==> src/rtl/prog_end_pkg.sv <==
// Shared types and constants for the end-of-program monitor: FSM states,
// default halt/timeout values and the 2-bit result status encoding.
package prog_end_pkg;

  typedef enum logic [2:0] {
    S_IDLE,
    S_RUN,
    S_CHECK,
    S_PASS,
    S_FAIL,
    S_TIMEOUT
  } state_t;

  localparam logic [63:0] DEF_HALT_PC        = 64'h0000_0000_0000_001c;
  localparam int          DEF_TIMEOUT_CYCLES = 10000000;

  localparam logic [1:0] RES_NONE    = 2'd0;
  localparam logic [1:0] RES_PASS    = 2'd1;
  localparam logic [1:0] RES_FAIL    = 2'd2;
  localparam logic [1:0] RES_TIMEOUT = 2'd3;

  // Status code to one-hot {timeout, fail, pass}.
  function automatic logic [2:0] res_flags(input logic [1:0] code);
    case (code)
      RES_PASS:    return 3'b001;
      RES_FAIL:    return 3'b010;
      RES_TIMEOUT: return 3'b100;
      default:     return 3'b000;
    endcase
  endfunction

endpackage

==> src/rtl/prog_end_monitor_sat_counter.sv <==
// Saturating up-counter with synchronous clear; clear wins over enable and
// the count sticks at all-ones instead of wrapping.
module sat_counter #(
  parameter int W = 32
) (
  input  logic         clk,
  input  logic         rst,
  input  logic         clr,
  input  logic         en,
  output logic [W-1:0] cnt
);

  always_ff @(posedge clk or negedge rst) begin
    if (!rst)                         cnt <= '0;
    else if (clr)                     cnt <= '0;
    else if (en && (cnt != {W{1'b1}})) cnt <= cnt + W'(1);
  end

endmodule

==> src/rtl/prog_end_monitor.sv <==
// End-of-program monitor on the commit stream: qualifies a self-loop halt,
// grades gp (x3) as pass/fail, or flags a timeout. Optional PC trace buffer
// is enabled with PROG_END_TRACE_EN.
module prog_end_monitor
  import prog_end_pkg::*;
#(
  parameter logic [63:0] HALT_PC        = DEF_HALT_PC,
  parameter int          STABLE_COMMITS = 2,
  parameter int          TIMEOUT_CYCLES = DEF_TIMEOUT_CYCLES,
  parameter int          CNT_W          = 32
) (
  input  logic             clk,
  input  logic             rst,
  input  logic             start,
  input  logic             commit_valid,
  input  logic [63:0]      commit_pc,
  input  logic [63:0]      gp_value,
  output logic             running,
  output logic             done,
  output logic             pass,
  output logic             fail,
  output logic             timeout,
  output logic [63:0]      result_code,
  output logic [CNT_W-1:0] cycle_count,
  output logic [CNT_W-1:0] instret_count
`ifdef PROG_END_TRACE_EN
  ,
  input  logic [2:0]       trace_idx,
  output logic [63:0]      trace_pc
`endif
);

  localparam int MW = $clog2(STABLE_COMMITS + 1);

  state_t        state;
  logic [MW-1:0] match_cnt;
  logic          hit, qualify, cyc_last, in_run;
  logic [1:0]    chk_code;

  assign in_run   = (state == S_RUN);
  assign hit      = commit_valid && (commit_pc == HALT_PC);
  assign qualify  = in_run && hit && (match_cnt >= MW'(STABLE_COMMITS - 1));
  assign cyc_last = (cycle_count == CNT_W'(TIMEOUT_CYCLES - 1));
  assign chk_code = (gp_value == '0) ? RES_PASS : RES_FAIL;

  sat_counter #(.W(CNT_W)) u_cycles (
    .clk (clk),
    .rst (rst),
    .clr (start),
    .en  (in_run || (state == S_CHECK)),
    .cnt (cycle_count)
  );

  sat_counter #(.W(CNT_W)) u_instret (
    .clk (clk),
    .rst (rst),
    .clr (start),
    .en  (in_run && commit_valid),
    .cnt (instret_count)
  );

  // start restarts from any state, including mid-RUN and terminal states.
  always_ff @(posedge clk or negedge rst) begin
    if (!rst) begin
      state                 <= S_IDLE;
      match_cnt             <= '0;
      result_code           <= '0;
      running               <= 1'b0;
      done                  <= 1'b0;
      {timeout, fail, pass} <= res_flags(RES_NONE);
    end else if (start) begin
      state                 <= S_RUN;
      match_cnt             <= '0;
      result_code           <= '0;
      running               <= 1'b1;
      done                  <= 1'b0;
      {timeout, fail, pass} <= res_flags(RES_NONE);
    end else begin
      case (state)
        S_RUN: begin
          if (commit_valid) match_cnt <= hit ? match_cnt + MW'(1) : '0;
          // A halt qualifying on the last allowed cycle beats the timeout.
          if (qualify) begin
            state <= S_CHECK;
          end else if (cyc_last) begin
            state                 <= S_TIMEOUT;
            running               <= 1'b0;
            done                  <= 1'b1;
            {timeout, fail, pass} <= res_flags(RES_TIMEOUT);
          end
        end
        S_CHECK: begin
          // gp is sampled here so an x3 writeback with the last commit counts.
          result_code           <= gp_value;
          state                 <= (chk_code == RES_PASS) ? S_PASS : S_FAIL;
          running               <= 1'b0;
          done                  <= 1'b1;
          {timeout, fail, pass} <= res_flags(chk_code);
        end
        default: ;
      endcase
    end
  end

`ifdef PROG_END_TRACE_EN
  logic [7:0][63:0] tbuf;
  logic [2:0]       wptr;
  logic [2:0]       rptr;

  always_ff @(posedge clk or negedge rst) begin
    if (!rst) begin
      tbuf <= '0;
      wptr <= '0;
    end else if (start) begin
      tbuf <= '0;
      wptr <= '0;
    end else if (in_run && commit_valid) begin
      tbuf[wptr] <= commit_pc;
      wptr       <= wptr + 3'd1;
    end
  end

  // wptr points at the next free slot; idx 0 is the newest entry.
  assign rptr     = wptr - 3'd1 - trace_idx;
  assign trace_pc = tbuf[rptr];
`endif

endmodule
==> config.mk <==
export PLATFORM = ihp-sg13g2
export DESIGN_NAME = prog_end_monitor
export DESIGN_NICKNAME = d
export VERILOG_FILES = /design/src/rtl/prog_end_pkg.sv /design/src/rtl/prog_end_monitor_sat_counter.sv /design/src/rtl/prog_end_monitor.sv
export SDC_FILE = /design/constraint.sdc
export NUM_CORES = 1
export LEC_CHECK = 0
export BUFFER_PORTS_ARGS = -buffer_cell sg13g2_buf_2
export CORE_ASPECT_RATIO = 0.7
export CORE_MARGIN = 30
export CORE_UTILIZATION = 44
export DETAILED_ROUTE_END_ITERATION = 8
export PLACE_DENSITY = 0.77
export SLEW_MARGIN = 20
export SYNTH_ARGS = -nofsm -noshare
export SYNTH_HDL_FRONTEND = slang
export SYNTH_SLANG_ARGS = --single-unit
==> constraint.sdc <==
create_clock -name clk -period 1.62 [get_ports clk]
set_clock_uncertainty 0.1 [all_clocks]
set_input_delay 0.162 -clock clk [delete_from_list [all_inputs] [get_ports clk]]
set_output_delay 0.162 -clock clk [all_outputs]
set_load 0.02 [all_outputs]
==> ihp-sg13g2_excerpts/config.mk <==
# From ihp-sg13g2/config.mk (excerpt)
# A value set with ?= is a default, which the design's own settings replace.
export DONT_USE_CELLS += \
sg13g2_lgcp_1 \
sg13g2_sighold \
sg13g2_slgcp_1 \
sg13g2_dfrbp_2
export MIN_ROUTING_LAYER    ?= Metal2
export MAX_ROUTING_LAYER    ?= Metal5
==> ihp-sg13g2_excerpts/tech.lef <==
# From ihp-sg13g2/lef/sg13g2_tech.lef (excerpt)
LAYER Metal1
  TYPE ROUTING ;
  DIRECTION HORIZONTAL ;
  PITCH 0.42 ;
  WIDTH 0.16 ;
END Metal1
LAYER Metal2
  TYPE ROUTING ;
  DIRECTION VERTICAL ;
  PITCH 0.48 ;
  WIDTH 0.20 ;
END Metal2
LAYER Metal3
  TYPE ROUTING ;
  DIRECTION HORIZONTAL ;
  PITCH 0.42 ;
  WIDTH 0.20 ;
END Metal3
LAYER Metal4
  TYPE ROUTING ;
  DIRECTION VERTICAL ;
  PITCH 0.48 ;
  WIDTH 0.20 ;
END Metal4
LAYER Metal5
  TYPE ROUTING ;
  DIRECTION HORIZONTAL ;
  PITCH 0.42 ;
  WIDTH 0.20 ;
END Metal5
# From ihp-sg13g2/lef/sg13g2_stdcell.lef (excerpt)
SITE CoreSite
  CLASS CORE ;
  SIZE 0.48 BY 3.78 ;
END CoreSite
==> ihp-sg13g2_excerpts/setRC.tcl <==
# From ihp-sg13g2/setRC.tcl (excerpt)
# Resistance in kohm and capacitance in pF, per um of wire. Final timing uses extracted values instead.
set_layer_rc -layer Metal2 -resistance 2.53519E-03 -capacitance 1.69121E-04
set_layer_rc -layer Metal3 -resistance 1.54329E-03 -capacitance 1.82832E-04
set_layer_rc -layer Metal4 -resistance 6.31424E-04 -capacitance 1.66454E-04
set_layer_rc -layer Metal5 -resistance 6.84051E-04 -capacitance 8.57431E-05
set_wire_rc -signal -resistance 2.07259E-03 -capacitance 1.73072E-04
set_wire_rc -clock -resistance 2.48603E-03 -capacitance 1.44812E-04
==> ihp-sg13g2_excerpts/cells.lib <==
/* Parts of the Liberty data used for synthesis and timing (excerpt, values as in the source). It
   holds, for a selection of cell families, the type with the most total area after synthesis. It
   also covers part of the worst setup path after synthesis. Delay tables are given for some arcs of
   that path, cut to the rows and columns near its slews and loads. Of an arc's conditions, only
   those that set its delay on the path are kept. Other cells, attributes and tables are omitted. */
/* ihp-sg13g2/lib/sg13g2_stdcell_typ_1p20V_25C.lib */
library (sg13g2_stdcell_typ_1p20V_25C) {
  delay_model : table_lookup;
  capacitive_load_unit (1,pf);
  leakage_power_unit : "1pW";
  time_unit : "1ns";
  voltage_unit : "1V";
  nom_temperature : 25;
  nom_voltage : 1.2;
  operating_conditions (sg13g2_stdcell_typ_1p20V_25C) {
    process : 1;
    temperature : 25;
    voltage : 1.2;
  }
  lu_table_template (TIMING_DELAY_7x7ds1) {
    variable_1 : input_net_transition;
    variable_2 : total_output_net_capacitance;
  }
  cell (sg13g2_a22oi_1) {
    area : 10.8486;
    cell_leakage_power : 138.865;
    pin (Y) {
      direction : "output";
      function : "!((A1*A2)+(B1*B2))";
    }
    pin (A1) {
      direction : "input";
      capacitance : 0.00310361;
    }
    pin (A2) {
      direction : "input";
      capacitance : 0.00309569;
    }
    pin (B1) {
      direction : "input";
      capacitance : 0.00303787;
    }
    pin (B2) {
      direction : "input";
      capacitance : 0.00301539;
    }
  }
  cell (sg13g2_buf_8) {
    area : 23.5872;
    pin (X) {
      direction : "output";
      function : "A";
      timing () {
        related_pin : "A";
        timing_sense : positive_unate;
        timing_type : combinational;
        cell_rise (TIMING_DELAY_7x7ds1) {
          index_1 ("0.0186, 0.0966, 0.174");
          index_2 ("0.001, 0.1872, 0.312");
          values ( \
            "0.0558704, 0.128711, 0.172578", \
            "0.0936785, 0.167695, 0.211413", \
            "0.118276, 0.194256, 0.23788" \
          );
        }
      }
    }
    pin (A) {
      direction : "input";
      capacitance : 0.00856578;
    }
  }
  cell (sg13g2_dfrbpq_1) {
    area : 48.9888;
    cell_leakage_power : 510.516;
    pin (Q) {
      direction : "output";
      function : "IQ";
      timing () {
        related_pin : "CLK";
        timing_sense : non_unate;
        timing_type : rising_edge;
        cell_rise (TIMING_DELAY_7x7ds1) {
          index_1 ("0.0186, 0.0966");
          index_2 ("0.001, 0.0234, 0.039, 0.0648");
          values ( \
            "0.156312, 0.221556, 0.264872, 0.336742", \
            "0.193883, 0.259702, 0.303134, 0.374646" \
          );
        }
      }
    }
    pin (CLK) {
      direction : "input";
      capacitance : 0.00276968;
    }
    pin (D) {
      direction : "input";
      capacitance : 0.00141962;
    }
    pin (RESET_B) {
      direction : "input";
      capacitance : 0.00508666;
    }
    ff (IQ,IQN) {
      clear : "RESET_B'";
      clocked_on : "CLK";
      next_state : "D";
    }
  }
  cell (sg13g2_inv_1) {
    area : 5.4432;
    cell_leakage_power : 63.0032;
    pin (Y) {
      direction : "output";
      function : "!(A)";
    }
    pin (A) {
      direction : "input";
      capacitance : 0.00286745;
    }
  }
  cell (sg13g2_mux2_1) {
    area : 18.144;
    pin (X) {
      direction : "output";
      function : "(!S*A0)+(S*A1)";
      timing () {
        related_pin : "S";
        timing_sense : negative_unate;
        timing_type : combinational;
        when : "(A0 * !A1)";
        cell_fall (TIMING_DELAY_7x7ds1) {
          index_1 ("0.0966, 0.174");
          index_2 ("0.001, 0.0234");
          values ( \
            "0.171992, 0.237997", \
            "0.193266, 0.259153" \
          );
        }
      }
    }
    pin (A0) {
      direction : "input";
      capacitance : 0.00278055;
    }
    pin (A1) {
      direction : "input";
      capacitance : 0.00288461;
    }
    pin (S) {
      direction : "input";
      capacitance : 0.00505031;
    }
  }
  cell (sg13g2_nand4_1) {
    area : 10.8864;
    pin (Y) {
      direction : "output";
      function : "!(A*B*C*D)";
      timing () {
        related_pin : "B";
        timing_sense : negative_unate;
        timing_type : combinational;
        cell_fall (TIMING_DELAY_7x7ds1) {
          index_1 ("0.0186, 0.0966");
          index_2 ("0.001, 0.0234");
          values ( \
            "0.0712232, 0.249198", \
            "0.0971045, 0.281225" \
          );
        }
      }
    }
    pin (A) {
      direction : "input";
      capacitance : 0.00287103;
    }
    pin (B) {
      direction : "input";
      capacitance : 0.00301034;
    }
    pin (C) {
      direction : "input";
      capacitance : 0.00302907;
    }
    pin (D) {
      direction : "input";
      capacitance : 0.00299934;
    }
  }
  cell (sg13g2_nor4_1) {
    area : 10.8864;
    cell_leakage_power : 99.7618;
    pin (Y) {
      direction : "output";
      function : "!(A+B+C+D)";
    }
    pin (A) {
      direction : "input";
      capacitance : 0.00298675;
    }
    pin (B) {
      direction : "input";
      capacitance : 0.003003;
    }
    pin (C) {
      direction : "input";
      capacitance : 0.00297233;
    }
    pin (D) {
      direction : "input";
      capacitance : 0.00283259;
    }
  }
  cell (sg13g2_nor4_2) {
    area : 21.7728;
    pin (Y) {
      direction : "output";
      function : "!(A+B+C+D)";
      timing () {
        related_pin : "C";
        timing_sense : negative_unate;
        timing_type : combinational;
        cell_rise (TIMING_DELAY_7x7ds1) {
          index_1 ("0.174, 0.3294");
          index_2 ("0.001, 0.0468, 0.078");
          values ( \
            "0.13108, 0.416917, 0.602156", \
            "0.153907, 0.466131, 0.653109" \
          );
        }
      }
    }
    pin (A) {
      direction : "input";
      capacitance : 0.00575888;
    }
    pin (B) {
      direction : "input";
      capacitance : 0.00571716;
    }
    pin (C) {
      direction : "input";
      capacitance : 0.00567206;
    }
    pin (D) {
      direction : "input";
      capacitance : 0.00553397;
    }
  }
  cell (sg13g2_xnor2_1) {
    area : 14.5152;
    cell_leakage_power : 194.767;
    pin (Y) {
      direction : "output";
      function : "!(A^B)";
    }
    pin (A) {
      direction : "input";
      capacitance : 0.00562179;
    }
    pin (B) {
      direction : "input";
      capacitance : 0.00508831;
    }
  }
}
## Use of the excerpt's cells after synthesis

Cells by type:

| library cell | number | area (µm²) |
|---|---|---|
| dfrbpq_1 | 138 | 6,760.5 |
| a22oi_1 | 65 | 705.2 |
| xnor2_1 | 36 | 522.5 |
| inv_1 | 88 | 479.0 |
| nor4_1 | 39 | 424.6 |
| nand4_1 | 26 | 283.0 |
| buf_8 | 5 | 117.9 |
| nor4_2 | 4 | 87.1 |
| mux2_1 | 1 | 18.1 |
| types not in the excerpt (24) | 284 | 2,667.2 |
| all cells | 686 | 12,065.1 |

## Cell delays on the worst setup path before layout

No wires, ideal clock.

| start of the path | value |
|---|---|
| kind | register -> register |
| clock arrival at the launching flip-flop | 0.0000 ns |

Arc by arc:

| library cell | pins | transitions | input transition (ns) | output load (pF) | cell delay (ns) | output arrival (ns) |
|---|---|---|---|---|---|---|
| dfrbpq_1 | CLK -> Q | rise -> rise | 0.0000 | 0.0336 | 0.2409 | 0.2409 |
| and4_1 | C -> X | rise -> rise | 0.1442 | 0.0082 | 0.2042 | 0.4451 |
| and4_1 | C -> X | rise -> rise | 0.0604 | 0.0087 | 0.1795 | 0.6246 |
| buf_8 | A -> X | rise -> rise | 0.0622 | 0.0274 | 0.0874 | 0.7120 |
| nand4_1 | B -> Y | rise -> fall | 0.0290 | 0.0168 | 0.2010 | 0.9130 |
| nor4_2 | C -> Y | fall -> rise | 0.2244 | 0.0051 | 0.1648 | 1.0778 |
| mux2_1 | S -> X | rise -> fall | 0.1268 | 0.0028 | 0.1857 | 1.2635 |
| nor2_1 | B -> Y | fall -> rise | 0.0353 | 0.0014 | 0.0428 | 1.3064 |

| at the end point | value |
|---|---|
| data arrival time | 1.3064 ns |
| required time | 1.3979 ns |
| setup slack | 0.0915 ns |

==> key figures <==
CTS
  • CTS tree: done
  • Num CTS Buffers: 49
  • Clock slew at reported path FFs: 0.02 ns
  • Maximum buffer depth of the clock tree: 3
  • H-tree depth: 5
  • Clk Latency, worst-skew pair: 0.37 ns
  • # clock sinks: 138
  • Root Driver: buf_8

Timing
  • Period utilization: 93.4%
  • Final worst slack: 0.107 ns
  • Relative slew slack: 87.5%
  • Pins over their fanout limit: 1
  • Max Fclk: 661 MHz
  • RSZ-0062 raised after global routing: no
  • TNS Setup: 0 ns
  • Slew @ Worst Pin: 0.315 ns
  • Final setup violation count: 0
  • Final Hold Vio Count: 0
  • Min Clock Period, post-route: 1.51 ns
  • WHS: 0.0390 ns
  • Max Transition Viols Final: 0

Global routing
  • Total congestion overflow: 0
  • Initial antenna violation count: 0
  • Total track usage: 9.50%
  • Pin count of the biggest net entering global routing: 17
  • Vias in the first global route: 7,181
  • First-pass GRT wire length: 54,500 µm

Synthesis
  • Mean post-synth cell area: 17.6 µm²
  • Area contributors post-synth: dfrbpq_1, a22oi_1, xnor2_1
  • Area of the mapped netlist: 12,100 µm²
  • Post-synth top flop: dfrbpq_1
  • Synth top area share: 56.0%
  • Yosys cell types: 33
  • Synthesized instance count: 686
  • Synth Warn #: 1
  • Post-Syn Nets: 818
  • #FFs+latches synth: 138
  • Post-synth top area cell: dfrbpq_1
  • Seq/Total Area, Yosys: 56.0%

Layout
  • Antenna cells: 0
  • Nets: 1,268
  • Area Growth Syn to Fin: 45.5%
  • Share of layout cells above drive strength 1: 29.9%
  • Commonest non-fill, non-tap cell in the layout: buf_2
  • Commonest cells after routing, fill and taps aside: buf_2, dfrbpq_1, inv_1

Die
  • Die area: 51,200 µm²
  • Initial Util: 45.0%
  • Die Wd: 258 µm
  • Rows: 36
  • Tapcells: 0
  • Die Y: 199 µm
  • Core area: 26,800 µm²
  • I/O pin count: 265

Placed design
  • Port Buf Inserts: 264
  • Pre-CTS setup slack: 0.0373 ns
  • Hpwl dp: 28,600 µm
  • Global placement routability congestion: 0.588

Run status
  • Status: finished, violations left
  • Failing checks: fanout limit

Power
  • Sw Ratio: 18.9%
  • Pint: 8280 µW
  • Sw power: 1920 µW
  • Power Density: 581 nW/µm²
  • Clock network power share: 41.0%
  • Lkg Pwr: 0.728 µW
  • Seq pwr share: 48.8%
  • Combinational share of power: 10.2%
  • Max IR drop VDD: 13.7 mV
  • Pwr Total: 10,200 µW

Worst hold path
  • Worst hold path type: primary input to flop

Setup path
  • Crit path DAT: 1.64 ns
  • Endpoint type of the worst setup path: flop
  • Setup CP Type: flop to flop
  • CP required: 1.75 ns
  • Crit path launch type: flop
  • Crit-path max FO: 8

Route
  • Via density: 5.97
  • DRC violations left: 0
  • Pre-antenna DRT Iters: 5
  • Initial DRC Count: 434
  • DRT antenna net count: 0
  • DR vias: 6,825
  • Total wire length: 37,300 µm
  • WL per Instance: 32.6 µm

Run
  • Maxcap violations: 0
[repair_timing]
item / in CTS / in global routing
endpoints found under the hold margin: 66 / 0
resized for setup: 0 / 6
endpoints found under the setup margin: 0 / 33
hold buffers: 65 / 0
setup buffers: 0 / 1
[worst paths after layout]
check | slack, ns | from | to | cells past startpoint
hold reg to reg | 0.20 | result_code[59] | result_code[59] | 2
hold / removal | 0.04 | commit_pc[23] | match_cnt[1] | 5
setup reg to reg | 0.11 | u_cycles.cnt[4] | u_cycles.cnt[22] | 7
setup / recovery | 0.11 | u_cycles.cnt[4] | u_cycles.cnt[22] | 7
min in group asynchronous | 0.08 | rst | u_instret.cnt[24] | 2
max in group asynchronous | 0.94 | rst | result_code[22] | 3
[state kept, by name (all words and copies together) (netlist names)]
register / count
running: 1
fail: 1
done: 1
state: 3
u_instret.cnt: 32
timeout: 1
result_code: 64
match_cnt: 2
pass: 1
u_cycles.cnt: 32
[layout make-up]
class	count	area (µm²)
Inverter	88	479
Multi-Input combinational cell	419	4450
Sequential cell	138	6760
Timing Repair Buffer	440	4310
Clock buffer	49	1500
Fill cell	1260	9280
Clock inverter	10	54.4
[metrics by stage]
| stage | cells | area [µm²] | util [%] |
|---|---|---|---|
| floorplan | 686 | 12100 | - |
| global placement | 1019 | 14900 | 55.5 |
| detailed placement | 1019 | 14900 | 55.5 |
| CTS | 1143 | 17500 | 65.3 |
| global route | 1144 | 17600 | 65.4 |
| finish | 1144 | 17600 | 65.4 |
[kinds of logic after synthesis]
logic type                count (synthesis)  synth area share, %
muxes                                     1                0.150
and+or+nand+nor                         244                 19.6
AOI/OAI and AO/OA                       114                 9.72
DFF                                     138                 56.0
buffers and inverters                   129                 7.28
xor gates and xnor gates                 60                 7.22
[worst max-delay path, cell delays in order (launching register included)]
cell	delay [ns]
dfrbpq_1	0.24
and4_1	0.19
and4_2	0.21
nand4_1	0.11
buf_2	0.12
or2_2	0.20
buf_2	0.15
o21ai_1	0.06
[cells in the mapped netlist (5+ instances only)]
cell type    n
o21ai_1     33
nand4_1     26
nor2_1      58
or2_1        9
dfrbpq_1   138
nand2b_1     6
buf_1       31
nor2b_1      6
nor4_1      39
nand2_1     27
nand3_1     19
and4_1       9
a22oi_1     65
a21oi_1     10
inv_1       88
nor3_1      19
xor2_1      24
xnor2_1     36
a21o_1       5
buf_8        5
and3_1       5
[layer usage]
| metal | global-route usage (%) | routed length (µm) | vias to the layer above |
|---|---|---|---|
| Metal4 | 0.684 | 2040 | 0 |
| Metal3 | 14.7 | 15900 | 233 |
| Metal5 | 0 | 0 | - |
| Metal2 | 23.6 | 19400 | 3193 |
| Metal1 | - | - | 3399 |
[power by group through the flow]
stage                     clock network, µW  logic (µW)  registers [µW]
after global placement                    0         900            5010
after global routing                   4390        1120            4990
after CTS                              4200        1020            4970
after detailed placement                  0         919            5000
final                                  4180        1040            4980
after floorplan                           0         307            5110
Note: power is estimated with default switching activity, not from simulation.
